==> src/rtl/psi_pulse_gen_if.sv <==
// psi_pulse_gen_if: control/status bundle for the PSI pulse-train generator.
//   master : drives start/stop and the length/count settings, observes status
//   slave  : the generator itself
// Signals:
//   start, stop              request strobes
//   highLen, lowLen          phase length codes (phase lasts code+1 cycles)
//   pulseCount               pulses per train, 0 = continuous
//   PSI                      generated pulse line
//   busy, done               train in progress / finite train completed strobe
//   pulsesSent               completed high phases in current or last train
interface psi_pulse_gen_if #(
  parameter int WIDTH = 8
);
  logic             start;
  logic             stop;
  logic [WIDTH-1:0] highLen;
  logic [WIDTH-1:0] lowLen;
  logic [WIDTH-1:0] pulseCount;
  logic             PSI;
  logic             busy;
  logic             done;
  logic [WIDTH-1:0] pulsesSent;

  modport master (
    output start, stop, highLen, lowLen, pulseCount,
    input  PSI, busy, done, pulsesSent
  );

  modport slave (
    input  start, stop, highLen, lowLen, pulseCount,
    output PSI, busy, done, pulsesSent
  );
endinterface

==> src/rtl/psi_pulse_gen.sv <==
// psi_pulse_gen: programmable PSI pulse-train generator.
// Produces pulses high for highLen+1 cycles and low for lowLen+1 cycles,
// either pulseCount pulses (done strobe at the end) or continuously
// (pulseCount=0) until stop.
// Ports:
//   clk  system clock, rising edge
//   rst  asynchronous active-low reset
//   bus  psi_pulse_gen_if.slave (start/stop/settings in, PSI/busy/done/pulsesSent out)
// Build option:
//   PSI_GEN_RELOAD_EN  when defined, highLen/lowLen are re-sampled from the
//                      inputs at every counter load instead of being held
//                      from start for the whole train.
module psi_pulse_gen #(
  parameter int WIDTH = 8
) (
  input  logic           clk,
  input  logic           rst,
  psi_pulse_gen_if.slave bus
);

  typedef enum logic [1:0] {
    IDLE = 2'd0,
    HIGH = 2'd1,
    LOW  = 2'd2
  } state_t;

  state_t           state_q, state_d;
  logic [WIDTH-1:0] cnt_q, cnt_d;
  logic [WIDTH-1:0] sent_q, sent_d;
  logic [WIDTH-1:0] pcnt_q, pcnt_d;
  logic             psi_q, psi_d;
  logic             busy_q, busy_d;
  logic             done_q, done_d;
  logic [WIDTH-1:0] high_src, low_src;

`ifdef PSI_GEN_RELOAD_EN
  // Lengths track the live inputs at each phase load.
  assign high_src = bus.highLen;
  assign low_src  = bus.lowLen;
`else
  logic [WIDTH-1:0] hlen_q, hlen_d;
  logic [WIDTH-1:0] llen_q, llen_d;

  assign high_src = hlen_q;
  assign low_src  = llen_q;
`endif

  always_comb begin
    state_d = state_q;
    cnt_d   = cnt_q;
    sent_d  = sent_q;
    pcnt_d  = pcnt_q;
    done_d  = 1'b0;
`ifndef PSI_GEN_RELOAD_EN
    hlen_d  = hlen_q;
    llen_d  = llen_q;
`endif
    case (state_q)
      IDLE: begin
        // stop has priority over start in IDLE.
        if (bus.start && !bus.stop) begin
          pcnt_d  = bus.pulseCount;
`ifndef PSI_GEN_RELOAD_EN
          hlen_d  = bus.highLen;
          llen_d  = bus.lowLen;
`endif
          sent_d  = '0;
          cnt_d   = bus.highLen;
          state_d = HIGH;
        end
      end
      HIGH: begin
        if (bus.stop) begin
          state_d = IDLE;
        end else if (cnt_q == '0) begin
          sent_d  = sent_q + WIDTH'(1);
          cnt_d   = low_src;
          state_d = LOW;
        end else begin
          cnt_d   = cnt_q - WIDTH'(1);
        end
      end
      LOW: begin
        if (bus.stop) begin
          state_d = IDLE;
        end else if (cnt_q == '0) begin
          if ((pcnt_q != '0) && (sent_q == pcnt_q)) begin
            state_d = IDLE;
            done_d  = 1'b1;
          end else begin
            cnt_d   = high_src;
            state_d = HIGH;
          end
        end else begin
          cnt_d   = cnt_q - WIDTH'(1);
        end
      end
      default: state_d = IDLE;
    endcase
    // Outputs are registered from the next state so they change on the
    // same edge as the state they describe.
    psi_d  = (state_d == HIGH);
    busy_d = (state_d != IDLE);
  end

  always_ff @(posedge clk or negedge rst) begin
    if (!rst) begin
      state_q <= IDLE;
      cnt_q   <= '0;
      sent_q  <= '0;
      pcnt_q  <= '0;
      psi_q   <= 1'b0;
      busy_q  <= 1'b0;
      done_q  <= 1'b0;
    end else begin
      state_q <= state_d;
      cnt_q   <= cnt_d;
      sent_q  <= sent_d;
      pcnt_q  <= pcnt_d;
      psi_q   <= psi_d;
      busy_q  <= busy_d;
      done_q  <= done_d;
    end
  end

`ifndef PSI_GEN_RELOAD_EN
  always_ff @(posedge clk or negedge rst) begin
    if (!rst) begin
      hlen_q <= '0;
      llen_q <= '0;
    end else begin
      hlen_q <= hlen_d;
      llen_q <= llen_d;
    end
  end
`endif

  assign bus.PSI        = psi_q;
  assign bus.busy       = busy_q;
  assign bus.done       = done_q;
  assign bus.pulsesSent = sent_q;

endmodule

==> src/flat_wrapper.sv <==
// flat-port wrapper written by rule: the top's interface ports become plain ports
module psi_pulse_gen_flat 
#(
  parameter int WIDTH = 8
)
  (clk, rst, bus_start, bus_stop, bus_highLen, bus_lowLen, bus_pulseCount, bus_PSI, bus_busy, bus_done, bus_pulsesSent);
  psi_pulse_gen_if #(.WIDTH(WIDTH)) bus_i ();
  input  logic clk;
  input  logic rst;
  input wire logic [$bits(bus_i.start)-1:0] bus_start;
  input wire logic [$bits(bus_i.stop)-1:0] bus_stop;
  input wire logic [$bits(bus_i.highLen)-1:0] bus_highLen;
  input wire logic [$bits(bus_i.lowLen)-1:0] bus_lowLen;
  input wire logic [$bits(bus_i.pulseCount)-1:0] bus_pulseCount;
  output wire logic [$bits(bus_i.PSI)-1:0] bus_PSI;
  output wire logic [$bits(bus_i.busy)-1:0] bus_busy;
  output wire logic [$bits(bus_i.done)-1:0] bus_done;
  output wire logic [$bits(bus_i.pulsesSent)-1:0] bus_pulsesSent;
  assign bus_i.start = bus_start;
  assign bus_i.stop = bus_stop;
  assign bus_i.highLen = bus_highLen;
  assign bus_i.lowLen = bus_lowLen;
  assign bus_i.pulseCount = bus_pulseCount;
  assign bus_PSI = bus_i.PSI;
  assign bus_busy = bus_i.busy;
  assign bus_done = bus_i.done;
  assign bus_pulsesSent = bus_i.pulsesSent;
  psi_pulse_gen #(.WIDTH(WIDTH)) u_core (.clk(clk), .rst(rst), .bus(bus_i));
endmodule
==> config.mk <==
export PLATFORM = asap7
export DESIGN_NAME = psi_pulse_gen_flat
export DESIGN_NICKNAME = d
export VERILOG_FILES = /design/src/rtl/psi_pulse_gen_if.sv /design/src/rtl/psi_pulse_gen.sv /design/src/flat_wrapper.sv
export SDC_FILE = /design/constraint.sdc
export NUM_CORES = 1
export LEC_CHECK = 0
export BUFFER_PORTS_ARGS = -buffer_cell BUFx2_ASAP7_75t_R
export CELL_PAD_IN_SITES_DETAIL_PLACEMENT = 1
export CELL_PAD_IN_SITES_GLOBAL_PLACEMENT = 1
export CORE_ASPECT_RATIO = 0.7
export CORE_MARGIN = 2.5
export CORE_UTILIZATION = 45
export CORNER = WC
export CTS_BUF_LIST = BUFx2_ASAP7_75t_R
export DETAILED_ROUTE_END_ITERATION = 16
export GPL_TIMING_DRIVEN = 1
export HOLD_SLACK_MARGIN = 12.0
export PLACE_DENSITY_LB_ADDON = 0.1
export SLEW_MARGIN = 20
export SYNTH_ARGS = -nofsm -noshare
export SYNTH_HDL_FRONTEND = slang
export SYNTH_SLANG_ARGS = --single-unit
export TNS_END_PERCENT = 5
==> constraint.sdc <==
# times in ps, capacitances in fF
create_clock -name clk -period 472 [get_ports clk]
set_input_delay 47.2 -clock clk [delete_from_list [all_inputs] [get_ports clk]]
set_output_delay 47.2 -clock clk [all_outputs]
set_load 5 [all_outputs]
# Word level (Yosys, flattened, before mapping)
# Cells that the tools add are included.
# totals
out_inout_bits,11
word_cells,54
reg_bits,45
# op_classes
reduce_logical,12
mux,22
addsub,2
n_eq_ne,9
# ops
cell,count
$mux W8,9
$pmux W8 S3,1
$pmux W8 S2,1
$mux W2,5
$add A8 B1 Y8 const B,1
$eq A8 B8 Y1,1
$logic_not A8 Y1,1
$reduce_bool A8 Y1,1
$sub A8 B1 Y8 const B,1
$pmux W2 S3,1
$mux W1,5
$reduce_and A5 Y1,1
$eq A2 B1 Y1 const B,2
$ne A2 B1 Y1 const B,2
$ne A2 B2 Y1 const B,2
$reduce_and A4 Y1,1
$reduce_bool A2 Y1,2
$ne A3 B3 Y1 const B,1
$reduce_bool A3 Y1,1
$eq A2 B2 Y1 const B,1
$logic_and A1 B1 Y1,2
$logic_not A2 Y1,1
$reduce_and A2 Y1,1
$logic_not A1 Y1,1

# Logic depth before layout (Yosys ltp)
# Gate-level depths: netlist of run 1.
# logic_depth
word_depth,7
mapped_depth,7
mapped_depth_nobuf,5

# Least setup slack after synthesis of run 1
# OpenSTA, ideal clock, no wires.
# synth_path
kind,reg2reg
startpoint,reg u_core.cnt_q[0]
endpoint,reg u_core.cnt_q[7]
path_slack_ps,33.7
path_stages_with_launch,8
setup_time_ps,34.0
n_path_buf,2
synth_period_minus_slack_ps,438.3
arrival_time_ps,404.3
cell_sequence,DFFASRHQNx1 -> AND4x1 -> BUFx6f -> AND4x2 -> AND4x1 -> BUFx6f -> OA31x2 -> AO21x2
# synth_via
elab_chain_cells,4
elab_cells_between_ends,9
# synth_rtl
element,line_no,source
start: declaration,psi_pulse_gen.sv:28,"logic [WIDTH-1:0] cnt_q, cnt_d;"
start signal: assignment,psi_pulse_gen.sv:117,cnt_q <= cnt_d;
$sub A8 B1 Y8 or $logic_not A8 Y1 (tied branches),n/a,
$mux W8 (on tied branches),"psi_pulse_gen.sv:86, psi_pulse_gen.sv:75",
$mux W8 (on tied branches),"psi_pulse_gen.sv:84, psi_pulse_gen.sv:73",
$pmux W8 S3,psi_pulse_gen.sv:58,case (state_q)
# Parallel ways exist; a longest one is shown, timed or not. The select of a mux whose other input is x is not followed.
# A chain may end at the register's enable or synchronous reset.

==> results.txt, run 1 <==
----------------------------------------------------
[Drt]
  Average detailed-routed wire length per instance ... 2.02 microns
  Total Wirelength ... 884 microns
  Iteration count of the initial detailed-routing pass ... 2
  Total via count after detailed routing ... 2854
  Vias per inst ... 6.52
  DRC violations left ... 0
  Iteration-0 DRC Markers ... 87
  Residual antenna-violating net count after detailed routing ... 0

[Die]
  I/O pin count ... 39
  Number of rows in the core area ... 27
  Initial Utilization ... 0.470
  Core Box Area ... 78.3 sq um
  Floorplan die width ... 15.8 microns
  Overall die height ... 12.6 microns
  Full die area ... 199 sq um

[Status]
  Run status ... finished, final reports clean

[Pwr]
  Worst supply voltage drop on vdd ... 2.13 mV
  Overall power after layout ... 0.000257 W
  Pwr dens ... 5570 mW/mm^2
  Leakage power ... 454 nW

[Timing]
  Transition time at the pin with the least slew margin ... 193 ps
  Final worst-path setup slack ... 31.8 ps
  Final count of hold timing violations ... 0
  Maximum clock frequency ... 2.27 GHz
  Final setup viols ... 0
  Worst rel slew slack ... 0.396
  Count of pins over their slew limit ... 0
  Min cycle time layout ... 440 ps
  Setup TNS ... 0 ps
  Unrepaired setup endpoints after global routing ... false
  Final period utilization ... 0.933
  Worst clock skew on the final layout ... 10.0 ps

[Cells and area]
  Most frequent standard cell in the layout excluding fill and tap cells ... BUFx2_ASAP7_75t_R
  Number of fill cells ... 595
  Final standard cell area without fillers ... 46.2 sq um
  Number of cells in the finished layout apart from fillers ... 438
  Area of the multi-input gates ... 17.3 sq um
  Count of antenna diodes in the layout ... 0
  Number of nets at the end of the flow ... 412
  Growth of design area from synthesis to finish ... 25.7%
  Highest-count cells in the layout ignoring fill and taps ... 92 x BUFx2_ASAP7_75t_R, 44 x DFFASRHQNx1_ASAP7_75t_R, 44 x TIEHIx1_ASAP7_75t_R
  Seq. cell area ... 16.7 sq um
  Fraction of layout cells with a size suffix above 1 ... 0.448

[CTS]
  TritonCTS Buffers ... 5
  Clock Sink Count ... 44
  Level count of the clock H-tree ... 2
  Clk slew on worst S/H paths ... 58 ps
  Post-CTS repair timing setup buffer count ... 0
  Clock latency reported for the late side of the worst-skew pair ... 82 ps
  Clock tree from TritonCTS ... done
  Root buffer cell ... BUFx2_ASAP7_75t_R
  Number of buffers on the longest clock path ... 2

[Synthesis]
  Avg Inst Size Synth ... 0.144 sq um
  Dominant cell type by area after synthesis ... DFFASRHQNx1_ASAP7_75t_R
  Cell types occupying the most area after synthesis ... DFFASRHQNx1_ASAP7_75t_R 45%, AO21x1_ASAP7_75t_R 6.9%, AND2x2_ASAP7_75t_R 6.2%
  Synth top area share ... 0.453
  Number of distinct library cell variants in the gate-level netlist after synthesis ... 34
  Post-Synthesis Cell Area ... 36.8 sq um
  Syn Inst Count ... 256
  Fraction of the yosys area taken by sequential cells ... 0.453
  Flops & latches, synth ... 44
  Yosys warnings ... 1

[Place]
  Post-placement cell count ... 396
  Placed Instance Area ... 43.2 sq um
  Placed wire-length estimate ... 671 microns
  Worst setup slack after placement ... 21.2 ps
  Last weighted congestion value of the routability-driven placer ... 0.569
  Quantity of I/O buffers inserted on ports ... 38

[Critical path]
  Maximum fanout encountered on the critical timing path ... 7
  Critical-path top delay cell ... DFFASRHQNx1_ASAP7_75t_R
  Cells along the critical path ... INVx1 -> AO31x2 -> AND5x1 -> AND3x1 -> OA21x2
  Crit path kind ... flop to flop
  Worst path top cell family by delay ... flip-flops
  Data required time at the worst endpoint ... 530 ps
  CP arrival ... 498 ps
  Max incr delay on CP ... 136 ps
  Type of origin of the critical path ... flop
  Critical Path End Type ... flop
  Buffer and inverter count on the worst path ... 1

[GRT]
  M3 Track Usage GR ... 0.0899
  M4 track utilization from global routing ... 0.0210
  Maximum number of pins on one net before global-route repair ... 29
  Global-route track usage on M2 ... 0.137
  First-pass GRT wire length ... 1390 microns
  Number of global-route vias before repair ... 2621
  Global-route layer with the greatest usage ... M2
  Total grt overflow ... 0
  Tot GR Track Use ... 0.0535

[Worst hold path]
  Tightest Hold Check Type ... input port to flop

[Job]
  Reported max-cap violation count ... 0

----------------------------------------------------
layout make-up:
| type | count | share of cell area |
|---|---|---|
| Clock buffer | 6 | 0.00946 |
| Clock inverter | 1 | 0.00126 |
| Inverter | 39 | 0.0369 |
| Multi-Input combinational cell | 161 | 0.374 |
| Sequential cell | 44 | 0.361 |
| Tap cell | 54 | 0.0340 |
| Tie cell | 44 | 0.0416 |
| Timing Repair Buffer | 89 | 0.142 |
cell families after synthesis:
kind of cell,synth area share
AOI/OAI and AO/OA,0.217
DFF,0.453
other,0.00119
and+or+nand+nor,0.192
xor gates and xnor gates,0.0610
buffers and inverters,0.0757
Yosys cell counts:
| library cell | number |
|---|---|
| AND4x2_ASAP7_75t_R | 3 |
| NOR3x1_ASAP7_75t_R | 2 |
| NOR2x2_ASAP7_75t_R | 1 |
| OR5x1_ASAP7_75t_R | 1 |
| AO222x2_ASAP7_75t_R | 2 |
| AND2x2_ASAP7_75t_R | 26 |
| AOI21x1_ASAP7_75t_R | 7 |
| AO21x2_ASAP7_75t_R | 7 |
| NOR2x1_ASAP7_75t_R | 14 |
| BUFx4f_ASAP7_75t_R | 2 |
| AO31x2_ASAP7_75t_R | 1 |
| AO221x1_ASAP7_75t_R | 1 |
| AO221x2_ASAP7_75t_R | 3 |
| AO32x1_ASAP7_75t_R | 7 |
| AOI211x1_ASAP7_75t_R | 1 |
| NAND2x1_ASAP7_75t_R | 2 |
| BUFx6f_ASAP7_75t_R | 2 |
| OA31x2_ASAP7_75t_R | 1 |
| AO22x1_ASAP7_75t_R | 2 |
| DFFASRHQNx1_ASAP7_75t_R | 44 |
| AND3x1_ASAP7_75t_R | 9 |
| XNOR2x2_ASAP7_75t_R | 13 |
| TIEHIx1_ASAP7_75t_R | 1 |
| OR3x1_ASAP7_75t_R | 1 |
| OA21x2_ASAP7_75t_R | 12 |
| OR2x2_ASAP7_75t_R | 4 |
| XOR2x2_ASAP7_75t_R | 1 |
| AND5x1_ASAP7_75t_R | 3 |
| BUFx2_ASAP7_75t_R | 6 |
| AND2x6_ASAP7_75t_R | 1 |
| AO21x1_ASAP7_75t_R | 29 |
| INVx1_ASAP7_75t_R | 39 |
| AND4x1_ASAP7_75t_R | 7 |
| BUFx5_ASAP7_75t_R | 1 |
per-layer routing:
layer	vias up	wire [microns]
M1	1077	-
M2	1575	383
M3	175	374
M4	27	97
M5	0	28
M6	0	0
M7	-	0
state kept, by name, summed over array words and instances (netlist names):
register / cells
u_core.bus.pulsesSent: 8
u_core.cnt_q: 8
u_core.high_src: 8
u_core.llen_q: 8
u_core.pcnt_q: 8
u_core.bus.PSI: 1
u_core.bus.busy: 1
u_core.bus.done: 1
u_core.state_q: 1
timing repair:
| action | in CTS | in global routing |
|---|---|---|
| endpoints found under the setup margin | 0 | 1 |
| hold buffers | 30 | 5 |
| gates resized for setup | 0 | 1 |
| endpoints found under the hold margin | 49 | 5 |
metrics by stage:
step	util	hold slack, ps
floorplan	-	19.0
detailed placement	0.551	79.8
global placement	0.551	79.2
finish	0.590	18.8
CTS	0.586	12.7
global route	0.590	13.3
report_power, final:
part | switching [W] | internal, W
Clock | 0.0000264 | 0.0000106
Combinational | 0.0000530 | 0.0000585
Sequential | 0.0000132 | 0.0000953
worst min-delay path: cells and delay by family:
kind	cells	cell delay (ps)
and+or+nand+nor	1	29
AOI/OAI and AO/OA	1	28
buffers and inverters	1	25
worst paths after layout:
check	start	to	slack, ps	depth (start not counted)
setup / recovery	u_core.bus.PSI	u_core.bus.pulsesSent[6]	32	5
hold / removal	bus_highLen[3]	u_core.high_src[3]	19	3
setup reg to reg	u_core.bus.PSI	u_core.bus.pulsesSent[6]	32	5
hold reg to reg	u_core.llen_q[0]	u_core.llen_q[0]	101	2
max in group asynchronous	rst	u_core.cnt_q[1]	298	4
min in group asynchronous	rst	u_core.bus.pulsesSent[6]	32	3
No activity file was read; power rests on OpenSTA's default activity.
==> run 2: changes to the inputs <==
CELL_PAD_IN_SITES_DETAIL_PLACEMENT = 0   (was 1)
==> run 2 against run 1 <==
- sequential share of layout area fell by 0.057 points
- non-clock buffer count up 1
- maximum frequency grew 0.15%
- routed wire length decreased by 6.0%
- clock-buffer cell count unchanged
- register-to-register slack is essentially flat
- critical endpoint is now u_core.cnt_q[7]
- first-iteration DRC count down 21%
- via count shrank 2.7%
- setup slack gained 0.67 ps
- combinational power is essentially flat
==> results.txt, run 2 (same netlist as run 1, synthesis figures left out) <==
----------------------------------------------------
[Place]
  Post-placement cell count ... 396 (unchanged)
  Worst setup slack after placement ... 17.2 ps (was 21.2 ps)
  Last weighted congestion value of the routability-driven placer ... 0.569 (unchanged)
  Placed wire-length estimate ... 631 microns (was 671 microns)
  Quantity of I/O buffers inserted on ports ... 38 (unchanged)

[Pwr]
  Pwr dens ... 5550 mW/mm^2 (was 5570 mW/mm^2)
  Worst supply voltage drop on vdd ... 2.22 mV (was 2.13 mV)
  Leakage power ... 455 nW (was 454 nW)

[Critical path]
  CP arrival ... 495 ps (was 498 ps)
  Type of origin of the critical path ... flop (unchanged)
  Maximum fanout encountered on the critical timing path ... 9 (was 7)
  Data required time at the worst endpoint ... 527 ps (was 530 ps)
  Crit path kind ... flop to flop (unchanged)
  Critical Path End Type ... flop (unchanged)

[Status]
  Run status ... finished, final reports clean (unchanged)

[Drt]
  Iteration count of the initial detailed-routing pass ... 3 (was 2)
  Total via count after detailed routing ... 2777 (was 2854)
  Vias per inst ... 6.33 (was 6.52)
  Iteration-0 DRC Markers ... 69 (was 87)
  Average detailed-routed wire length per instance ... 1.89 microns (was 2.02 microns)
  Total Wirelength ... 831 microns (was 884 microns)
  Residual antenna-violating net count after detailed routing ... 0 (unchanged)
  DRC violations left ... 0 (unchanged)

[Timing]
  Worst clock skew on the final layout ... 10.4 ps (was 10.0 ps)
  Transition time at the pin with the least slew margin ... 202 ps (was 193 ps)
  Final count of hold timing violations ... 0 (unchanged)
  Min cycle time layout ... 439 ps (was 440 ps)
  Setup TNS ... 0 ps (unchanged)
  Final worst-path setup slack ... 32.5 ps (was 31.8 ps)
  Unrepaired setup endpoints after global routing ... false (unchanged)
  Final setup viols ... 0 (unchanged)
  Worst rel slew slack ... 0.369 (was 0.396)
  Count of pins over their slew limit ... 0 (unchanged)
  Final period utilization ... 0.931 (was 0.933)
  Maximum clock frequency ... 2.28 GHz (was 2.27 GHz)

[Cells and area]
  Number of nets at the end of the flow ... 413 (was 412)
  Growth of design area from synthesis to finish ... 25.9% (was 25.7%)
  Count of antenna diodes in the layout ... 0 (unchanged)
  Most frequent standard cell in the layout excluding fill and tap cells ... BUFx2_ASAP7_75t_R (unchanged)
  Number of cells in the finished layout apart from fillers ... 439 (was 438)
  Post-layout utilization of the core ... 0.591 (was 0.590)
  Highest-count cells in the layout ignoring fill and taps ... 93 x BUFx2_ASAP7_75t_R, 44 x DFFASRHQNx1_ASAP7_75t_R, 44 x TIEHIx1_ASAP7_75t_R (was 92 x BUFx2_ASAP7_75t_R, 44 x DFFASRHQNx1_ASAP7_75t_R, 44 x TIEHIx1_ASAP7_75t_R)
  Fraction of layout cells with a size suffix above 1 ... 0.449 (was 0.448)

[Worst hold path]
  Tightest Hold Check Type ... input port to asynchronous set/reset pin (was input port to flop)

[GRT]
  Number of global-route vias before repair ... 2463 (was 2621)
  Total grt overflow ... 0 (unchanged)
  First-pass GRT wire length ... 1310 microns (was 1390 microns)
  Tot GR Track Use ... 0.0501 (was 0.0535)
  Maximum number of pins on one net before global-route repair ... 29 (unchanged)

[Die]
  Full die area ... 199 sq um (unchanged)
  Floorplan die width ... 15.8 microns (unchanged)
  Initial Utilization ... 0.470 (unchanged)
  I/O pin count ... 39 (unchanged)
  Core Box Area ... 78.3 sq um (unchanged)
  Overall die height ... 12.6 microns (unchanged)
  Number of rows in the core area ... 27 (unchanged)

[CTS]
  TritonCTS Buffers ... 5 (unchanged)
  Level count of the clock H-tree ... 2 (unchanged)
  Clock latency reported for the late side of the worst-skew pair ... 83 ps (was 82 ps)
  Clk slew on worst S/H paths ... 61 ps (was 58 ps)
  Root buffer cell ... BUFx2_ASAP7_75t_R (unchanged)
  Clock tree from TritonCTS ... done (unchanged)
  Number of buffers on the longest clock path ... 2 (unchanged)
  Clock Sink Count ... 44 (unchanged)

[Job]
  Reported max-cap violation count ... 0 (unchanged)

----------------------------------------------------
==> run 2: final timing paths <==
check	cells after the start	slack (ps)	startpoint	end
setup / recovery	5	33	u_core.cnt_q[2]	u_core.cnt_q[7]
max in group asynchronous	3	323	rst	u_core.high_src[4]
hold / removal	2	14	rst	u_core.bus.pulsesSent[2]
hold reg to reg	2	101	u_core.high_src[6]	u_core.high_src[6]
setup reg to reg	5	33	u_core.cnt_q[2]	u_core.cnt_q[7]
min in group clk	4	30	bus_stop	u_core.bus.done
==> run 2: through the flow <==
step	total power, W	hold slack, ps	instance area (sq um)
finish	0.000257	13.6	46.3
global route	0.000266	13.8	46.3
CTS	0.000257	12.3	46.1
detailed placement	0.000217	80.1	43.2
global placement	0.000217	79.2	43.2
floorplan	0.000196	19.0	38.7
==> run 2: layout make-up <==
class                   instances  area [sq um]
tie cells                      44          1.92
inverters                      39          1.71
well taps                      54          1.57
flip-flops and latches         44          16.7
fillers                       445          32.0
multi-input cells             161          17.3
clock buffers                   6         0.437
repair buffers                 90          6.63
clock inverters                 1        0.0583
==> run 2: where the power goes <==
group	internal (W)	leakage, nW	switching, W
Clock	0.0000106	6.36	0.0000263
Sequential	0.0000953	98.1	0.0000133
Combinational	0.0000586	350	0.0000523
Total	0.000164	455	0.0000920
==> run 2: critical path: stages, from the launching register on <==
cell	delay, ps
DFFASRHQNx1_ASAP7_75t_R	111
AND4x1_ASAP7_75t_R	76
AND4x2_ASAP7_75t_R	62
AND4x2_ASAP7_75t_R	84
OA31x2_ASAP7_75t_R	55
AO21x2_ASAP7_75t_R	23
==> run 2: timing repair <==
action | in CTS | in global routing
setup buffers | 0 | 0
endpoints found under the setup margin | 0 | 5
hold endpoints to repair | 51 | 3
resized for setup | 0 | 1
hold buffers | 33 | 3
==> run 2: per-layer routing <==
| layer | global-route usage | routed length [microns] |
|---|---|---|
| M2 | 0.131 | 379 |
| M3 | 0.0807 | 339 |
| M4 | 0.0210 | 83 |
| M5 | 0.0135 | 28 |
| M6 | 0 | 0 |
| M7 | 0 | 0 |
